===== src/rtl/cordic_pkg.sv =====
// Shared definitions for the NCO front end and the CORDIC rotator it feeds.
package cordic_pkg;

  localparam int PHASE_W = 32;
  localparam int DATA_W  = 16;

  localparam logic [31:0] PH_0   = 32'h0000_0000;
  localparam logic [31:0] PH_90  = 32'h4000_0000;
  localparam logic [31:0] PH_180 = 32'h8000_0000;
  localparam logic [31:0] PH_270 = 32'hC000_0000;

  typedef enum logic [2:0] {
    ST_IDLE,
    ST_WAIT_TICK,
    ST_LAUNCH,
    ST_WAIT_RESULT,
    ST_PUSH
  } nco_state_e;

endpackage


===== src/rtl/nco_phase_acc.sv =====
// Phase accumulator: advances by ftw on every sample tick, zeroed by phase_clr.
module nco_phase_acc #(
  parameter int PHASE_W = cordic_pkg::PHASE_W
) (
  input  logic               clk,
  input  logic               rst,
  input  logic               tick,
  input  logic               phase_clr,
  input  logic [PHASE_W-1:0] ftw,
  input  logic [PHASE_W-1:0] ofs,
  output logic [PHASE_W-1:0] launch_angle
);
  import cordic_pkg::*;

  logic [PHASE_W-1:0] acc;

  // A clear coinciding with a tick wins; that tick launches from zero phase.
  always_ff @(posedge clk) begin
    if (rst)            acc <= PHASE_W'(PH_0);
    else if (phase_clr) acc <= PHASE_W'(PH_0);
    else if (tick)      acc <= acc + ftw;
  end

  assign launch_angle = (phase_clr ? PHASE_W'(PH_0) : acc) + ofs;

endmodule


===== src/rtl/cordic_nco_ctrl.sv =====
// NCO sequencer: ticks a phase accumulator, launches the CORDIC, and registers
// each sine/cosine result into a ready/valid output stage.
//
// state          | meaning
// ST_IDLE        | stopped, waiting for enable
// ST_WAIT_TICK   | armed, next sample tick launches a rotation
// ST_LAUNCH      | start_out high this cycle, timeout timer loaded
// ST_WAIT_RESULT | waiting for data_valid from the rotator
// ST_PUSH        | result held, output register still occupied
module cordic_nco_ctrl #(
  parameter int PHASE_W = cordic_pkg::PHASE_W,
  parameter int DATA_W  = cordic_pkg::DATA_W,
  parameter int PER_W   = 16,
  parameter int TIMEOUT = 64
) (
  input  logic               clk,
  input  logic               rst,
  input  logic               enable,
  input  logic               cfg_load,
  input  logic               phase_clr,
  input  logic [PHASE_W-1:0] ftw_in,
  input  logic [PHASE_W-1:0] phase_ofs_in,
  input  logic [PER_W-1:0]   period_in,
  output logic [PHASE_W-1:0] angle_out,
  output logic               start_out,
  input  logic               cordic_valid_in,
  input  logic [DATA_W-1:0]  cordic_sin_in,
  input  logic [DATA_W-1:0]  cordic_cos_in,
  output logic [DATA_W-1:0]  sample_sin,
  output logic [DATA_W-1:0]  sample_cos,
  output logic               sample_valid,
  input  logic               sample_ready,
  output logic               busy,
  output logic               overrun,
  output logic               timeout_err
);
  import cordic_pkg::*;

  localparam int TMR_W = $clog2(TIMEOUT) + 1;

  logic [PHASE_W-1:0] ftw_q;
  logic [PHASE_W-1:0] ofs_q;
  logic [PER_W-1:0]   period_q;
  logic [PER_W-1:0]   per_last;
  logic [PER_W-1:0]   tick_cnt;
  logic               tick_q;
  logic               tick;
  logic [PHASE_W-1:0] launch_angle;
  logic [TMR_W-1:0]   tmr;
  logic               out_free;
  nco_state_e         state;

  always_ff @(posedge clk) begin
    if (rst) begin
      ftw_q    <= '0;
      ofs_q    <= '0;
      period_q <= '0;
    end else if (cfg_load) begin
      ftw_q    <= ftw_in;
      ofs_q    <= phase_ofs_in;
      period_q <= period_in;
    end
  end

  // >= keeps the counter bounded when the period is shortened mid-count.
  assign per_last = (period_q == '0) ? '0 : period_q - PER_W'(1);

  always_ff @(posedge clk) begin
    if (rst) begin
      tick_cnt <= '0;
      tick_q   <= 1'b0;
    end else begin
      tick_q <= 1'b0;
      if (enable) begin
        if (tick_cnt >= per_last) begin
          tick_cnt <= '0;
          tick_q   <= 1'b1;
        end else begin
          tick_cnt <= tick_cnt + PER_W'(1);
        end
      end
    end
  end

  assign tick = tick_q & enable;

  nco_phase_acc #(.PHASE_W(PHASE_W)) u_phase_acc (
    .clk          (clk),
    .rst          (rst),
    .tick         (tick),
    .phase_clr    (phase_clr),
    .ftw          (ftw_q),
    .ofs          (ofs_q),
    .launch_angle (launch_angle)
  );

  assign out_free = !sample_valid || sample_ready;
  assign busy     = (state != ST_IDLE);

  always_ff @(posedge clk) begin
    if (rst) begin
      state        <= ST_IDLE;
      angle_out    <= '0;
      start_out    <= 1'b0;
      tmr          <= '0;
      sample_sin   <= '0;
      sample_cos   <= '0;
      sample_valid <= 1'b0;
      overrun      <= 1'b0;
      timeout_err  <= 1'b0;
    end else begin
      start_out <= 1'b0;
      if (sample_valid && sample_ready) sample_valid <= 1'b0;
      if (cfg_load) begin
        overrun     <= 1'b0;
        timeout_err <= 1'b0;
      end
      if (tick && state != ST_WAIT_TICK) overrun <= 1'b1;

      case (state)
        ST_IDLE: if (enable) state <= ST_WAIT_TICK;
        ST_WAIT_TICK: begin
          if (tick) begin
            angle_out <= launch_angle;
            start_out <= 1'b1;
            state     <= ST_LAUNCH;
          end else if (!enable) begin
            state <= ST_IDLE;
          end
        end
        ST_LAUNCH: begin
          tmr   <= TMR_W'(TIMEOUT - 2);
          state <= ST_WAIT_RESULT;
        end
        ST_WAIT_RESULT: begin
          // A free output register takes the result straight away (1-cycle latency).
          if (cordic_valid_in) begin
            if (out_free) begin
              sample_sin   <= cordic_sin_in;
              sample_cos   <= cordic_cos_in;
              sample_valid <= 1'b1;
              state        <= enable ? ST_WAIT_TICK : ST_IDLE;
            end else begin
              state <= ST_PUSH;
            end
          end else if (tmr == '0) begin
            timeout_err <= 1'b1;
            state       <= ST_WAIT_TICK;
          end else begin
            tmr <= tmr - TMR_W'(1);
          end
        end
        ST_PUSH: begin
          if (out_free) begin
            sample_sin   <= cordic_sin_in;
            sample_cos   <= cordic_cos_in;
            sample_valid <= 1'b1;
            state        <= enable ? ST_WAIT_TICK : ST_IDLE;
          end
        end
        default: state <= ST_IDLE;
      endcase
    end
  end

endmodule


===== config.mk =====
export PLATFORM = ihp-sg13g2
export DESIGN_NAME = cordic_nco_ctrl
export DESIGN_NICKNAME = d
export VERILOG_FILES = /design/src/rtl/cordic_pkg.sv /design/src/rtl/nco_phase_acc.sv /design/src/rtl/cordic_nco_ctrl.sv
export SDC_FILE = /design/constraint.sdc
export NUM_CORES = 1
export LEC_CHECK = 0
export BUFFER_PORTS_ARGS = -buffer_cell sg13g2_buf_2
export CELL_PAD_IN_SITES_DETAIL_PLACEMENT = 1
export CELL_PAD_IN_SITES_GLOBAL_PLACEMENT = 1
export CORE_UTILIZATION = 40
export CTS_BUF_LIST = sg13g2_buf_8
export DETAILED_ROUTE_END_ITERATION = 12
export PLACE_DENSITY = 0.76
export SLEW_MARGIN = 10
export SYNTH_ARGS = -nofsm -noshare
export SYNTH_HDL_FRONTEND = slang
export SYNTH_SLANG_ARGS = --single-unit

===== constraint.sdc =====
create_clock -name clk -period 2.25 [get_ports clk]
set_clock_uncertainty 0.2 [all_clocks]
set_input_delay 0.1125 -clock clk [delete_from_list [all_inputs] [get_ports clk]]
set_output_delay 0.1125 -clock clk [all_outputs]
set_load 0.01 [all_outputs]

Word level (Yosys, flattened, before mapping) --
Cells that the tools add are included. W data, S select, Z words.
Operators by class: eq/ne operators 12, reductions and logical operators 18, add/subtract/negate cells 5, bitwise operators 3, muxes and demuxes 33, order comparisons 1
Operators with widths (number):
- $mux W16 | 6
- $add A32 B32 Y32 | 2
- $pmux W16 S2 | 2
- $mux W32 | 1
- $mux W3 | 7
- $add A16 B1 Y16 const B | 1
- $ge A16 B16 Y1 | 1
- $logic_not A16 Y1 | 1
- $sub A16 B1 Y16 const B | 1
- $pmux W3 S5 | 1
- $mux W7 | 2
- $pmux W7 S2 | 1
- $mux W1 | 12
- $ne A2 B2 Y1 const B | 5
- $logic_not A7 Y1 | 1
- $sub A7 B1 Y7 const B | 1
- $eq A3 B2 Y1 const B | 2
- $ne A3 B3 Y1 const B | 2
- $reduce_bool A2 Y1 | 3
- $reduce_or A2 Y1 | 3
- $reduce_and A2 Y1 | 2
- $reduce_and A4 Y1 | 1
- $eq A3 B1 Y1 const B | 1
- $eq A3 B3 Y1 const B | 1
- other kinds (10) | 12
Storage, ports and cells: flip-flop bits (word level) 207, input port bits 119

Logic depth before layout (Yosys ltp) --
Gate-level depths: netlist (run 1).
word-level depth 5, gate-level depth with buffers 18

By module --
From an unflattened synthesis (run 1), not the netlist that was laid out.
Second synthesis, totals: cell total of the unflattened synthesis 1760, area total of the unflattened synthesis 25041.0 sq um
Modules (own cells, without submodules):
- cordic_nco_ctrl | seq. area each 8573.0 sq um, cells each 916, times used 1, area each 15008.6 sq um
- nco_phase_acc | seq. area each 1567.6 sq um, cells each 844, times used 1, area each 10032.5 sq um

Worst setup path after synthesis (run 1) --
Ideal clock, no wire load.
path type flip-flop to flip-flop, start register period_q[0], end register tick_q, arrival 2.049 ns, buffers on the path 6, stages on the path, launching flop included 18, clock period less this slack 2.366 ns, slack -0.116 ns, path through dfrbpq_1 buf_8 or4_1 buf_1 or2_1 buf_1 nor4_1 a21oi_1 or4_1 a21o_1 a21o_1 buf_4 o21ai_1 o21ai_1 a221oi_1 buf_8 buf_16 and2_1
Between the ends: cells in the longest elaborated chain, start to end 4, elaborated cells between the ends (all ways) 5, those cells by class add/sub: 1; order compare: 1; mux: 2; reduce/logical: 1
Ends and longest elaborated chain:
- start: declaration | line cordic_nco_ctrl.sv:43 | logic [PER_W-1:0] period_q;
- start signal: assignment | line cordic_nco_ctrl.sv:61 | period_q <= period_in;
- $sub A16 B1 Y16 or $logic_not A16 Y1 (tied branches) | line cordic_nco_ctrl.sv:66 | assign per_last = (period_q == '0) ? '0 : period_q - PER_W'(1);
- $mux W16 (*) | line cordic_nco_ctrl.sv:66
- $ge A16 B16 Y1 (*) | line cordic_nco_ctrl.sv:75 | if (tick_cnt >= per_last) begin
- $mux W1 (*) | line cordic_nco_ctrl.sv:75
- end signal: assignment | line cordic_nco_ctrl.sv:71 | tick_q <= 1'b0;
- end signal: assignment | line cordic_nco_ctrl.sv:73 | tick_q <= 1'b0;
- end signal: assignment | line cordic_nco_ctrl.sv:77 | tick_q <= 1'b1;
- end: declaration | line cordic_nco_ctrl.sv:46 | logic tick_q;
Mark *: on every way between the ends. The rest lies on a longest branch, timed or not. A chain may end at the register's enable or synchronous reset.

Worst setup path in the final report (run 1) --
start register period_q[2], end register tick_cnt[15]
Between the ends: cells in the longest elaborated chain, start to end 4, elaborated cells between the ends (all ways) 5, those cells by class add/sub: 1; order compare: 1; mux: 2; reduce/logical: 1
Ends and longest elaborated chain:
- $sub A16 B1 Y16 or $logic_not A16 Y1 (tied branches) | line cordic_nco_ctrl.sv:66
- $mux W16 (*) | line cordic_nco_ctrl.sv:66
- $ge A16 B16 Y1 (*) | line cordic_nco_ctrl.sv:75
- $mux W16 (*) | line cordic_nco_ctrl.sv:75
- end signal: assignment | line cordic_nco_ctrl.sv:79 | tick_cnt <= tick_cnt + PER_W'(1);
- end: declaration | line cordic_nco_ctrl.sv:45 | logic [PER_W-1:0] tick_cnt;
Marks and branches as above.

==> impl_metrics.tcl, run 1 <==
set metrics [dict create \
    cts_tree "done" \
    ioPinCount 188 \
    max_slew_margin_pct 86.25 \
    rsz0062_at_grt "yes" \
    power_w 0.008071 \
    max_freq_mhz 402.4 \
    dieArea_sq_mm 0.08615 \
    synth_area_leader_cell "dfrbpq_1" \
    dr_total_vias 15160 \
    nets 2793 \
    cts_inserted_buffers 32 \
    outcome "finished with violations" \
    arrival_ns 2.45 \
    endpoint_kind "flip-flop" \
    grt_pass1_wl_um 108300 \
    worst_slew_pin_slew_ns 0.3447 \
    grt_antenna_before_repair 0 \
    power.density_mw_per_mm2 238.4 \
    critPathLaunchType "flip-flop" \
    finalCritPeriodShare_pct 110.4 \
    yosysSeqAreaShare_pct 37.94 \
    initial_core_util_pct 40.27 \
    fin_hold_ws_ns 0.07908 \
    antenna_left 0 \
    synth-warning-count 1 \
    taps 0 \
    fin_ws_ns -0.2350 \
    grtUsagemetal3_pct 15.50 \
    seq_area_sq_mm 0.01016 \
    critPathRequiredTime_ns 2.21 \
    gp_congestion 0.5016 \
    drc_errors 0 \
    drt_iter0_markers 751 \
    hp-class "flip-flop to flip-flop" \
    synth_cell_types 39 \
    critical_path_peak_fanout 5 \
    timing.setup.tns_ns -5.491 \
    drt_wl_total_um 70020 \
    wl_per_cell_um 26.15 \
    yosys-top-cells-area "dfrbpq_1, nand2_1, a21oi_1, xnor2_1, nor2_1" \
    finalHoldViolCount 0 \
    rows 68 \
    die_w_um 293.5 \
    syn2layout_area_growth_pct 26.63 \
    syn_area_per_cell_sq_um 13.32 \
    hpwl_um 54210 \
    postSynthCellCount 2007 \
    diodes 0 \
    p_leak_nw 1924 \
    path_clk_slew_ns 0.04 \
    grt_use_total_pct 10.45 \
    path_class "flip-flop to flip-flop" \
    violations "setup timing" \
    min_period_ns 2.485 \
    fp.dieH_um 293.5 \
    core-area_sq_mm 0.06638 \
    setup_viol 36 \
    grtUsagemetal2_pct 27.23 \
    netlist.area_leader.share_pct 37.94 \
    maxCapViolCount 0 \
    num-fill-cells 4860 \
    pre_cts_slack_ns -0.2353 \
    mostFrequentLayoutCell "nand2_1" \
    layout_common_cells "nand2_1, buf_1, buf_2" \
    ys_ff_latch 207 \
    h-tree-depth 2 \
    cp_slowest_cell "or4_1" \
    slew_violations 0 \
    syn-cell-area_sq_mm 0.02673 \
    metal4_usage_pct 0.2431 \
    vias_per_cell 5.663 \
    worstPathCellList "buf_8 > o21ai_1 > buf_2 > a21o_1 > o21ai_1 > a221oi_1 > a21oi_1 > or4_1 > a21o_1 > a21o_2 > buf_1 > o21ai_1 > nand2_1 > a221oi_1 > buf_2 > buf_2 > nor3_1" \
    vdd_drop_max_mv 3.213 \
    clockBufferDepth 3 \
    io_buffers 187 \
    grt_max_degree 9 \
    first_pass_iters 5 \
    grt.busiest_layer "Metal2" \
    multi_input_area_sq_mm 0.01434 \
    drv_fanout 0 \
    clock_latency_ns 0.30 \
    critPathMaxStageDelay_ns 0.24 \
    cts_root_buf "buf_8" \
    clkSinkCount 207 \
    drive_gt1_share_pct 14.57 \
    grt_pass1_vias 15830 \
    grt-ovfl-total 0 \
]
## cell usage after synthesis (all sizes together)
master	instances
xor2	34
buf	241
nand2b	38
and3	13
nand4	16
nand3	41
or2	35
xnor2	103
inv	74
and4	2
mux2	6
nor3	73
a21oi	231
a22oi	45
o21ai	129
dfrbpq	207
nand3b	12
tiehi	1
a221oi	28
and2	42
a21o	26
or4	8
or3	15
nor2b	37
nor4	18
nor2	195
nand2	337
## state kept, by name, summed over array words and instances, names as in the netlist, 7 cells and up
signal	count
tmr	7
sample_sin	16
tick_cnt	16
period_q	16
angle_out	32
sample_cos	16
u_phase_acc.acc	32
ftw_q	32
ofs_q	32
## worst max-delay path, delay by kind of cell, from the launching register on
kind	cells	cell delay (ns)
AND/OR/NAND/NOR	3	0.37
buffers and inverters	5	0.52
flip-flops	1	0.22
AO/OA/AOI/OAI	9	1.06
## per-layer routing
| metal | vias up | routed length [um] |
|---|---|---|
| Metal2 | 6944 | 39330 |
| Metal4 | 4 | 2089 |
| Metal5 | - | 6 |
| Metal3 | 281 | 28590 |
| Metal1 | 7932 | - |
## where the power goes
| part | total, W | internal, W | switching [W] |
|---|---|---|---|
| Clock | 0.00213 | 0.00109 | 0.00104 |
| Combinational | 0.000783 | 0.000370 | 0.000413 |
| Sequential | 0.00516 | 0.00508 | 0.0000763 |
| Total | 0.00807 | 0.00654 | 0.00153 |
## stage by stage
stage	utilization, %	area (sq um)	cells
after detailed placement	45.59	30260	2482
after floorplan	-	28260	2213
after CTS	50.41	33460	2658
final	51.00	33850	2677
after global placement	45.59	30260	2482
after global routing	51.00	33850	2677
## timing repair
item                       in CTS  in global routing
setup endpoints to repair      42                 52
hold buffers                  120                  0
setup buffers                  46                 24
pin swaps                      43                 73
resized for setup              55                 55
hold endpoints to repair      119                  0
## path summary, 6_finish.rpt
kind         slack, ns                        end  cells after the start                      from
max              -0.24  tick_cnt[15]$_SDFFE_PP0P_                     17  period_q[2]$_SDFFE_PP0P_
min reg2reg       0.08        tmr[6]$_SDFFE_PP0P_                      2       tmr[6]$_SDFFE_PP0P_
max reg2reg      -0.24  tick_cnt[15]$_SDFFE_PP0P_                     17  period_q[2]$_SDFFE_PP0P_
min               0.08        tmr[6]$_SDFFE_PP0P_                      2       tmr[6]$_SDFFE_PP0P_
## logic make-up after synthesis
| kind of cell | Yosys count | share of synthesized area [%] |
|---|---|---|
| XOR/XNOR | 137 | 7.439 |
| AO/OA/AOI/OAI | 459 | 16.92 |
| multiplexers | 6 | 0.4072 |
| flip-flops | 207 | 37.94 |
| AND/OR/NAND/NOR | 882 | 27.50 |
| other | 1 | 0.02715 |
| buffers and inverters | 315 | 9.767 |
## area by class of cell
class	count	share of cell area, %
multi-input cells	1484	42.36
repair buffers	668	19.60
inverters	74	1.190
clock inverters	4	0.08575
clock buffers	33	2.299
flip-flops and latches	207	30.02
tie cells	207	4.438
(Power assumes the default switching activity.)
==> run 2: changes to the inputs <==
--- a/config.mk
+++ b/config.mk
@@ -11,7 +11,7 @@
 export CORE_UTILIZATION = 40
 export CTS_BUF_LIST = sg13g2_buf_8
 export DETAILED_ROUTE_END_ITERATION = 12
-export PLACE_DENSITY = 0.76
+export PLACE_DENSITY = 0.73
 export SLEW_MARGIN = 10
 export SYNTH_ARGS = -nofsm -noshare
 export SYNTH_HDL_FRONTEND = slang
==> constraint.sdc (replaced) <==
create_clock -name clk -period 2.3 [get_ports clk]
set_clock_uncertainty 0.2 [all_clocks]
set_input_delay 0.115 -clock clk [delete_from_list [all_inputs] [get_ports clk]]
set_output_delay 0.115 -clock clk [all_outputs]
set_load 0.01 [all_outputs]
==> run 2 against run 1 <==
Against the previous run:
- the flow still finishes with violations (setup timing)
- highest routed layer is now Metal4
- global-route usage decreased by 0.21 points
- critical path type unchanged
- combinational power shrank 2%
- cell area up 0.50%
- sequential power shrank 2%
- sequential share of layout area is 0.097 points lower
- register-to-register slack improved by 0.07 ns
==> impl_metrics.tcl, run 2 (same netlist as run 1, synthesis figures left out) <==
set metrics [dict create \
    outcome "finished with violations" \
    violations "setup timing" \
    rsz0062_at_grt "yes" \
    layout_common_cells "nand2_1, buf_1, buf_2" \
    clockBufferDepth 3 \
    arrival_ns 2.43 \
    slew_violations 0 \
    route.metal4.wl_um 1613 \
    maxCapViolCount 0 \
    die_w_um 293.5 \
    endpoint_kind "flip-flop" \
    clkSinkCount 207 \
    cp_slowest_cell "or4_1" \
    mostFrequentLayoutCell "nand2_1" \
    initial_core_util_pct 40.27 \
    vias_per_cell 5.660 \
    dieArea_sq_mm 0.08615 \
    taps 0 \
    cp_top_family "compound AO/OA/AOI/OAI gates" \
    timing.setup.tns_ns -2.845 \
    first_pass_iters 5 \
    grt_pass1_vias 15630 \
    critPathBufInv 2 \
    cts_root_buf "buf_8" \
    wl_metal2_um 39140 \
    ioPinCount 188 \
    wl_metal3_um 29070 \
    drt_iter0_markers 763 \
    cts_inserted_buffers 31 \
    core-area_sq_mm 0.06638 \
    timing.rr.end "tick_q$_SDFF_PP0_" \
    drc_errors 0 \
    power_w 0.007848 \
    drt_wl_total_um 69820 \
    drive_gt1_share_pct 15.07 \
    h-tree-depth 2 \
    wl_per_cell_um 26.11 \
    path_class "flip-flop to flip-flop" \
    hp-class "flip-flop to flip-flop" \
    io_buffers 187 \
    path_depth 14 \
    clock_latency_ns 0.30 \
    finalHoldViolCount 0 \
    grt_antenna_before_repair 0 \
    fp.dieH_um 293.5 \
    grt_use_total_pct 10.25 \
    setup_viol 32 \
    utilization_pct 51.26 \
    grt-ovfl-total 0 \
    grt_max_degree 9 \
    highest_layer "Metal4" \
    worstPathCellList "o21ai_1 > a21o_1 > a21o_1 > a221oi_1 > o21ai_1 > or4_1 > a21o_1 > a21o_2 > o21ai_1 > o21ai_1 > a221oi_1 > buf_2 > buf_8 > and2_1" \
    rows 68 \
    min_period_ns 2.469 \
    hpwl_um 52910 \
    crit_path_end "tick_q$_SDFF_PP0_" \
    seq_area_sq_mm 0.01018 \
    syn2layout_area_growth_pct 27.27 \
    antenna_left 0 \
    crit_path_start "period_q[2]$_SDFFE_PP0P_" \
    diodes 0 \
    fin_hold_ws_ns 0.07679 \
    r2r_cells 14 \
    max_slew_margin_pct 76.67 \
    power.density_mw_per_mm2 230.7 \
    gp_congestion 0.4915 \
    critPathMaxStageDelay_ns 0.23 \
    critPathRequiredTime_ns 2.27 \
    vdd_drop_max_mv 5.845 \
    grt_pass1_wl_um 106000 \
    reg2reg_slack_ns -0.17 \
    crit_top_cell "o21ai_1" \
    path_clk_slew_ns 0.04 \
    critPathLaunchType "flip-flop" \
    critical_path_peak_fanout 6 \
    fin_ws_ns -0.1687 \
    dr_total_vias 15140 \
    max_freq_mhz 405.1 \
    cts_tree "done" \
    multi_input_area_sq_mm 0.01444 \
    finalCritPeriodShare_pct 107.3 \
    num-fill-cells 4826 \
    nets 2792 \
    drv_fanout 0 \
    worst_slew_pin_slew_ns 0.5849 \
    reg2reg_from "period_q[2]$_SDFFE_PP0P_" \
    p_leak_nw 1918 \
]
-- run 2: cell count changes in the layout (fill, tap and decap cells not counted), sizes merged --
cell / previous run / this run
dlygate4sd3: 120 / 131
inv: 78 / 75
buf: 581 / 570
-- run 2: final cells by class --
cell class              count  share of cell area [%]
repair buffers            668                   19.72
clock buffers              33                   2.288
multi-input cells        1484                   42.45
tie cells                 207                   4.416
flip-flops and latches    207                   29.93
inverters                  74                   1.184
clock inverters             1                 0.01600
-- run 2: report_power, final --
group	switching, W	internal [W]	total (W)
logic	0.000404	0.000362	0.000767
clock network	0.000971	0.00106	0.00203
registers	0.0000767	0.00497	0.00505
total	0.00145	0.00639	0.00785
-- run 2: routing by layer --
metal	up-vias	GRT usage, %
Metal1	7913	-
Metal4	0	0.1439
Metal3	235	15.69
Metal5	-	0
Metal2	6987	26.16
-- run 2: worst min-delay path by stage --
stage | slack, ns | startpoint | cells past startpoint | end
2_1_floorplan | 0.02 | ftw_in[29] | 2 | ftw_q[29]$_SDFFE_PP0P_
3_3_place_gp | 0.07 | tmr[6]$_SDFFE_PP0P_ | 2 | tmr[6]$_SDFFE_PP0P_
3_5_place_dp | 0.06 | tmr[6]$_SDFFE_PP0P_ | 2 | tmr[6]$_SDFFE_PP0P_
4_1_cts | 0.06 | cfg_load | 4 | period_q[2]$_SDFFE_PP0P_
5_1_grt | 0.09 | cfg_load | 4 | ofs_q[27]$_SDFFE_PP0P_
6_report | 0.08 | tmr[6]$_SDFFE_PP0P_ | 2 | tmr[6]$_SDFFE_PP0P_
-- run 2: what timing repair did --
item                       CTS  global route
setup buffers               28            45
hold buffers               131             0
gates resized for setup     30           114
pin swaps                   41            90
cloned                       0             0
setup endpoints to repair   31            49
hold endpoints to repair   121             0
-- run 2: worst register-to-register path: stages, from the launching register on --
cell      delay (ns)
dfrbpq_2        0.22
o21ai_1         0.10
a21o_1          0.15
a21o_1          0.13
a221oi_1        0.22
o21ai_1         0.09
or4_1           0.23
a21o_1          0.13
a21o_2          0.16
o21ai_1         0.15
o21ai_1         0.10
a221oi_1        0.16
buf_2           0.14
buf_8           0.09
and2_1          0.08
-- run 2: metrics by stage --
stage / std cells / instance area (sq um) / setup WS (ns)
after detailed placement: 2444 / 29880 / -0.1958
after CTS: 2636 / 33140 / -0.05990
after floorplan: 2213 / 28260 / 0.005734
after global placement: 2443 / 29870 / -0.09220
after global routing: 2674 / 34020 / -0.2926
final: 2674 / 34020 / -0.1687
==> run 3: changes to the inputs <==
--- a/config.mk
+++ b/config.mk
@@ -12,6 +12,7 @@
 export CTS_BUF_LIST = sg13g2_buf_8
 export DETAILED_ROUTE_END_ITERATION = 12
 export PLACE_DENSITY = 0.73
+export REMOVE_ABC_BUFFERS = 1
 export SLEW_MARGIN = 10
 export SYNTH_ARGS = -nofsm -noshare
 export SYNTH_HDL_FRONTEND = slang
==> run 3 against run 2 <==
Against the previous run:
- the flow still finishes with violations (setup timing)
- clock power hardly changed
- non-clock buffer count up 22
- flip-flop and latch count did not move
- first-iteration DRC count up 3.5%
- utilization is essentially flat
- register-to-register slack better by 0.04 ns
- critical path depth rose by 1
- critical path type unchanged
==> impl_metrics.tcl, run 3 (same netlist as run 1, synthesis figures left out) <==
set metrics [dict create \
    dieArea_sq_mm 0.08615 \
    reg2reg_slack_ns -0.12 \
    vdd_drop_max_mv 7.217 \
    critPathRequiredTime_ns 2.27 \
    clkSinkCount 207 \
    drive_gt1_share_pct 14.17 \
    finalCritPeriodShare_pct 105.4 \
    grt_pass1_vias 15790 \
    reg2reg_from "period_q[1]$_SDFFE_PP0P_" \
    max_freq_mhz 412.5 \
    grt_antenna_before_repair 0 \
    multi_input_area_sq_mm 0.01440 \
    io_buffers 187 \
    cp_top_family "compound AO/OA/AOI/OAI gates" \
    syn2layout_area_growth_pct 27.16 \
    ioPinCount 188 \
    wl_per_cell_um 26.22 \
    endpoint_kind "flip-flop" \
    worst_slew_pin_slew_ns 0.4263 \
    antenna_left 0 \
    num-fill-cells 4874 \
    path_class "flip-flop to flip-flop" \
    arrival_ns 2.39 \
    cts_inserted_buffers 31 \
    h-tree-depth 2 \
    finalHoldViolCount 0 \
    taps 0 \
    r2r_cells 15 \
    outcome "finished with violations" \
    nets 2814 \
    drt_wl_total_um 70690 \
    dr_total_vias 15110 \
    critPathLaunchType "flip-flop" \
    vias_per_cell 5.606 \
    min_period_ns 2.424 \
    fin_hold_ws_ns 0.02518 \
    critPathMaxStageDelay_ns 0.22 \
    grt_pass1_wl_um 109000 \
    hp-class "input port to flip-flop" \
    critPathBufInv 3 \
    worstHoldStart "cfg_load" \
    max_slew_margin_pct 83.00 \
    p_leak_nw 1914 \
    maxCapViolCount 0 \
    rows 68 \
    grt_use_total_pct 10.58 \
    worstHoldEndpoint "ftw_q[26]$_SDFFE_PP0P_" \
    gp_congestion 0.4855 \
    clock_latency_ns 0.29 \
    die_w_um 293.5 \
    path_clk_slew_ns 0.03 \
    cts_tree "done" \
    drt_iter0_markers 790 \
    route.metal4.wl_um 2228 \
    seq_area_sq_mm 0.01016 \
    wl_metal3_um 27890 \
    timing.rr.end "tick_q$_SDFF_PP0_" \
    fp.dieH_um 293.5 \
    worstPathCellList "o21ai_1 > o21ai_1 > a21o_1 > a221oi_1 > o21ai_1 > or4_1 > a221oi_1 > buf_2 > nand2_2 > a21oi_2 > o21ai_1 > a221oi_1 > buf_4 > buf_8 > and2_1" \
    power.density_mw_per_mm2 230.4 \
    utilization_pct 51.21 \
    cp_slowest_cell "dfrbpq_2" \
    core-area_sq_mm 0.06638 \
    first_pass_iters 7 \
    clockBufferDepth 3 \
    drv_fanout 0 \
    setup_viol 33 \
    worstHoldPathCells 4 \
    rsz0062_at_grt "yes" \
    grt_max_degree 9 \
    diodes 0 \
    hpwl_um 55260 \
    wl_metal2_um 40570 \
    critical_path_peak_fanout 8 \
    mostFrequentLayoutCell "nand2_1" \
    initial_core_util_pct 40.27 \
    crit_top_cell "o21ai_1" \
    slew_violations 0 \
    drc_errors 0 \
    path_depth 15 \
    cts_root_buf "buf_8" \
    violations "setup timing" \
    fin_ws_ns -0.1240 \
    layout_common_cells "nand2_1, buf_1, buf_2" \
    grt-ovfl-total 0 \
]
==> run 3: changes by cell type in the layout (fill, tap and decap cells not counted), moves of 5 or more <==
| cell | change |
|---|---|
| nor3_1 | -5 |
| buf_1 | +38 |
| dfrbpq_1 | +12 |
| dlygate4sd3_1 | -12 |
| dfrbpq_2 | -12 |
| nor2_1 | -5 |
| nor3_2 | +5 |
| nor4_2 | -5 |
| nor2_2 | +5 |
| nor4_1 | +5 |
==> run 3: worst min-delay path, delay by kind of cell <==
kind | cells | cell delay, ns
buffers and inverters | 2 | 0.25
AND/OR/NAND/NOR | 1 | 0.05
AO/OA/AOI/OAI | 1 | 0.05
==> run 3: final cells by class <==
type	instances	area share (%)
clock inverter	1	0.01601
inverter	74	1.185
sequential	207	29.89
timing repair buffer	690	19.84
multi-input combinational	1484	42.36
tie	207	4.419
clock buffer	33	2.290
==> run 3: timing repair <==
item / 4_1_cts / 5_1_grt
setup endpoints to repair: 43 / 54
hold endpoints to repair: 121 / 0
gates cloned: 0 / 0
hold buffers: 119 / 0
resized for setup: 49 / 74
setup buffers: 50 / 30
pin swaps: 60 / 72
==> run 3: worst max-delay path by stage <==
stage                                    start                          to  slack (ns)
2_1_floorplan         period_q[0]$_SDFFE_PP0P_           tick_q$_SDFF_PP0_       -0.26
3_3_place_gp   u_phase_acc.acc[1]$_SDFFE_PP0P_  angle_out[30]$_SDFFE_PP0P_       -0.14
3_5_place_dp          period_q[1]$_SDFFE_PP0P_   tick_cnt[13]$_SDFFE_PP0P_       -0.22
4_1_cts               period_q[1]$_SDFFE_PP0P_           tick_q$_SDFF_PP0_       -0.10
5_1_grt               period_q[1]$_SDFFE_PP0P_           tick_q$_SDFF_PP0_       -0.29
6_report              period_q[1]$_SDFFE_PP0P_           tick_q$_SDFF_PP0_       -0.12
==> run 3: metrics by stage <==
stage               instance area [sq um]  power [W]  cells  setup TNS [ns]  worst slack (ns)
finish                              33990   0.007833   2696          -2.613           -0.1240
detailed placement                  30120   0.005702   2477          -5.931           -0.2226
floorplan                           26020   0.005376   1972          -3.388           -0.2552
global placement                    30120   0.005678   2477          -2.591           -0.1368
global route                        33990   0.008082   2696          -9.323           -0.2945
CTS                                 33490   0.007839   2679          -1.237           -0.1046
==> run 3: where the power goes <==
group	internal, W	switching [W]
clock network	0.00106	0.000959
registers	0.00497	0.0000713
logic	0.000359	0.000411
total	0.00639	0.00144
==> run 3: layer usage <==
layer	up-vias	track usage, %	part of all wire, %
Metal5	-	0	0.0042
Metal4	2	0.5111	3.2
Metal3	295	15.19	39
Metal2	6856	27.91	57
Metal1	7960	-	-
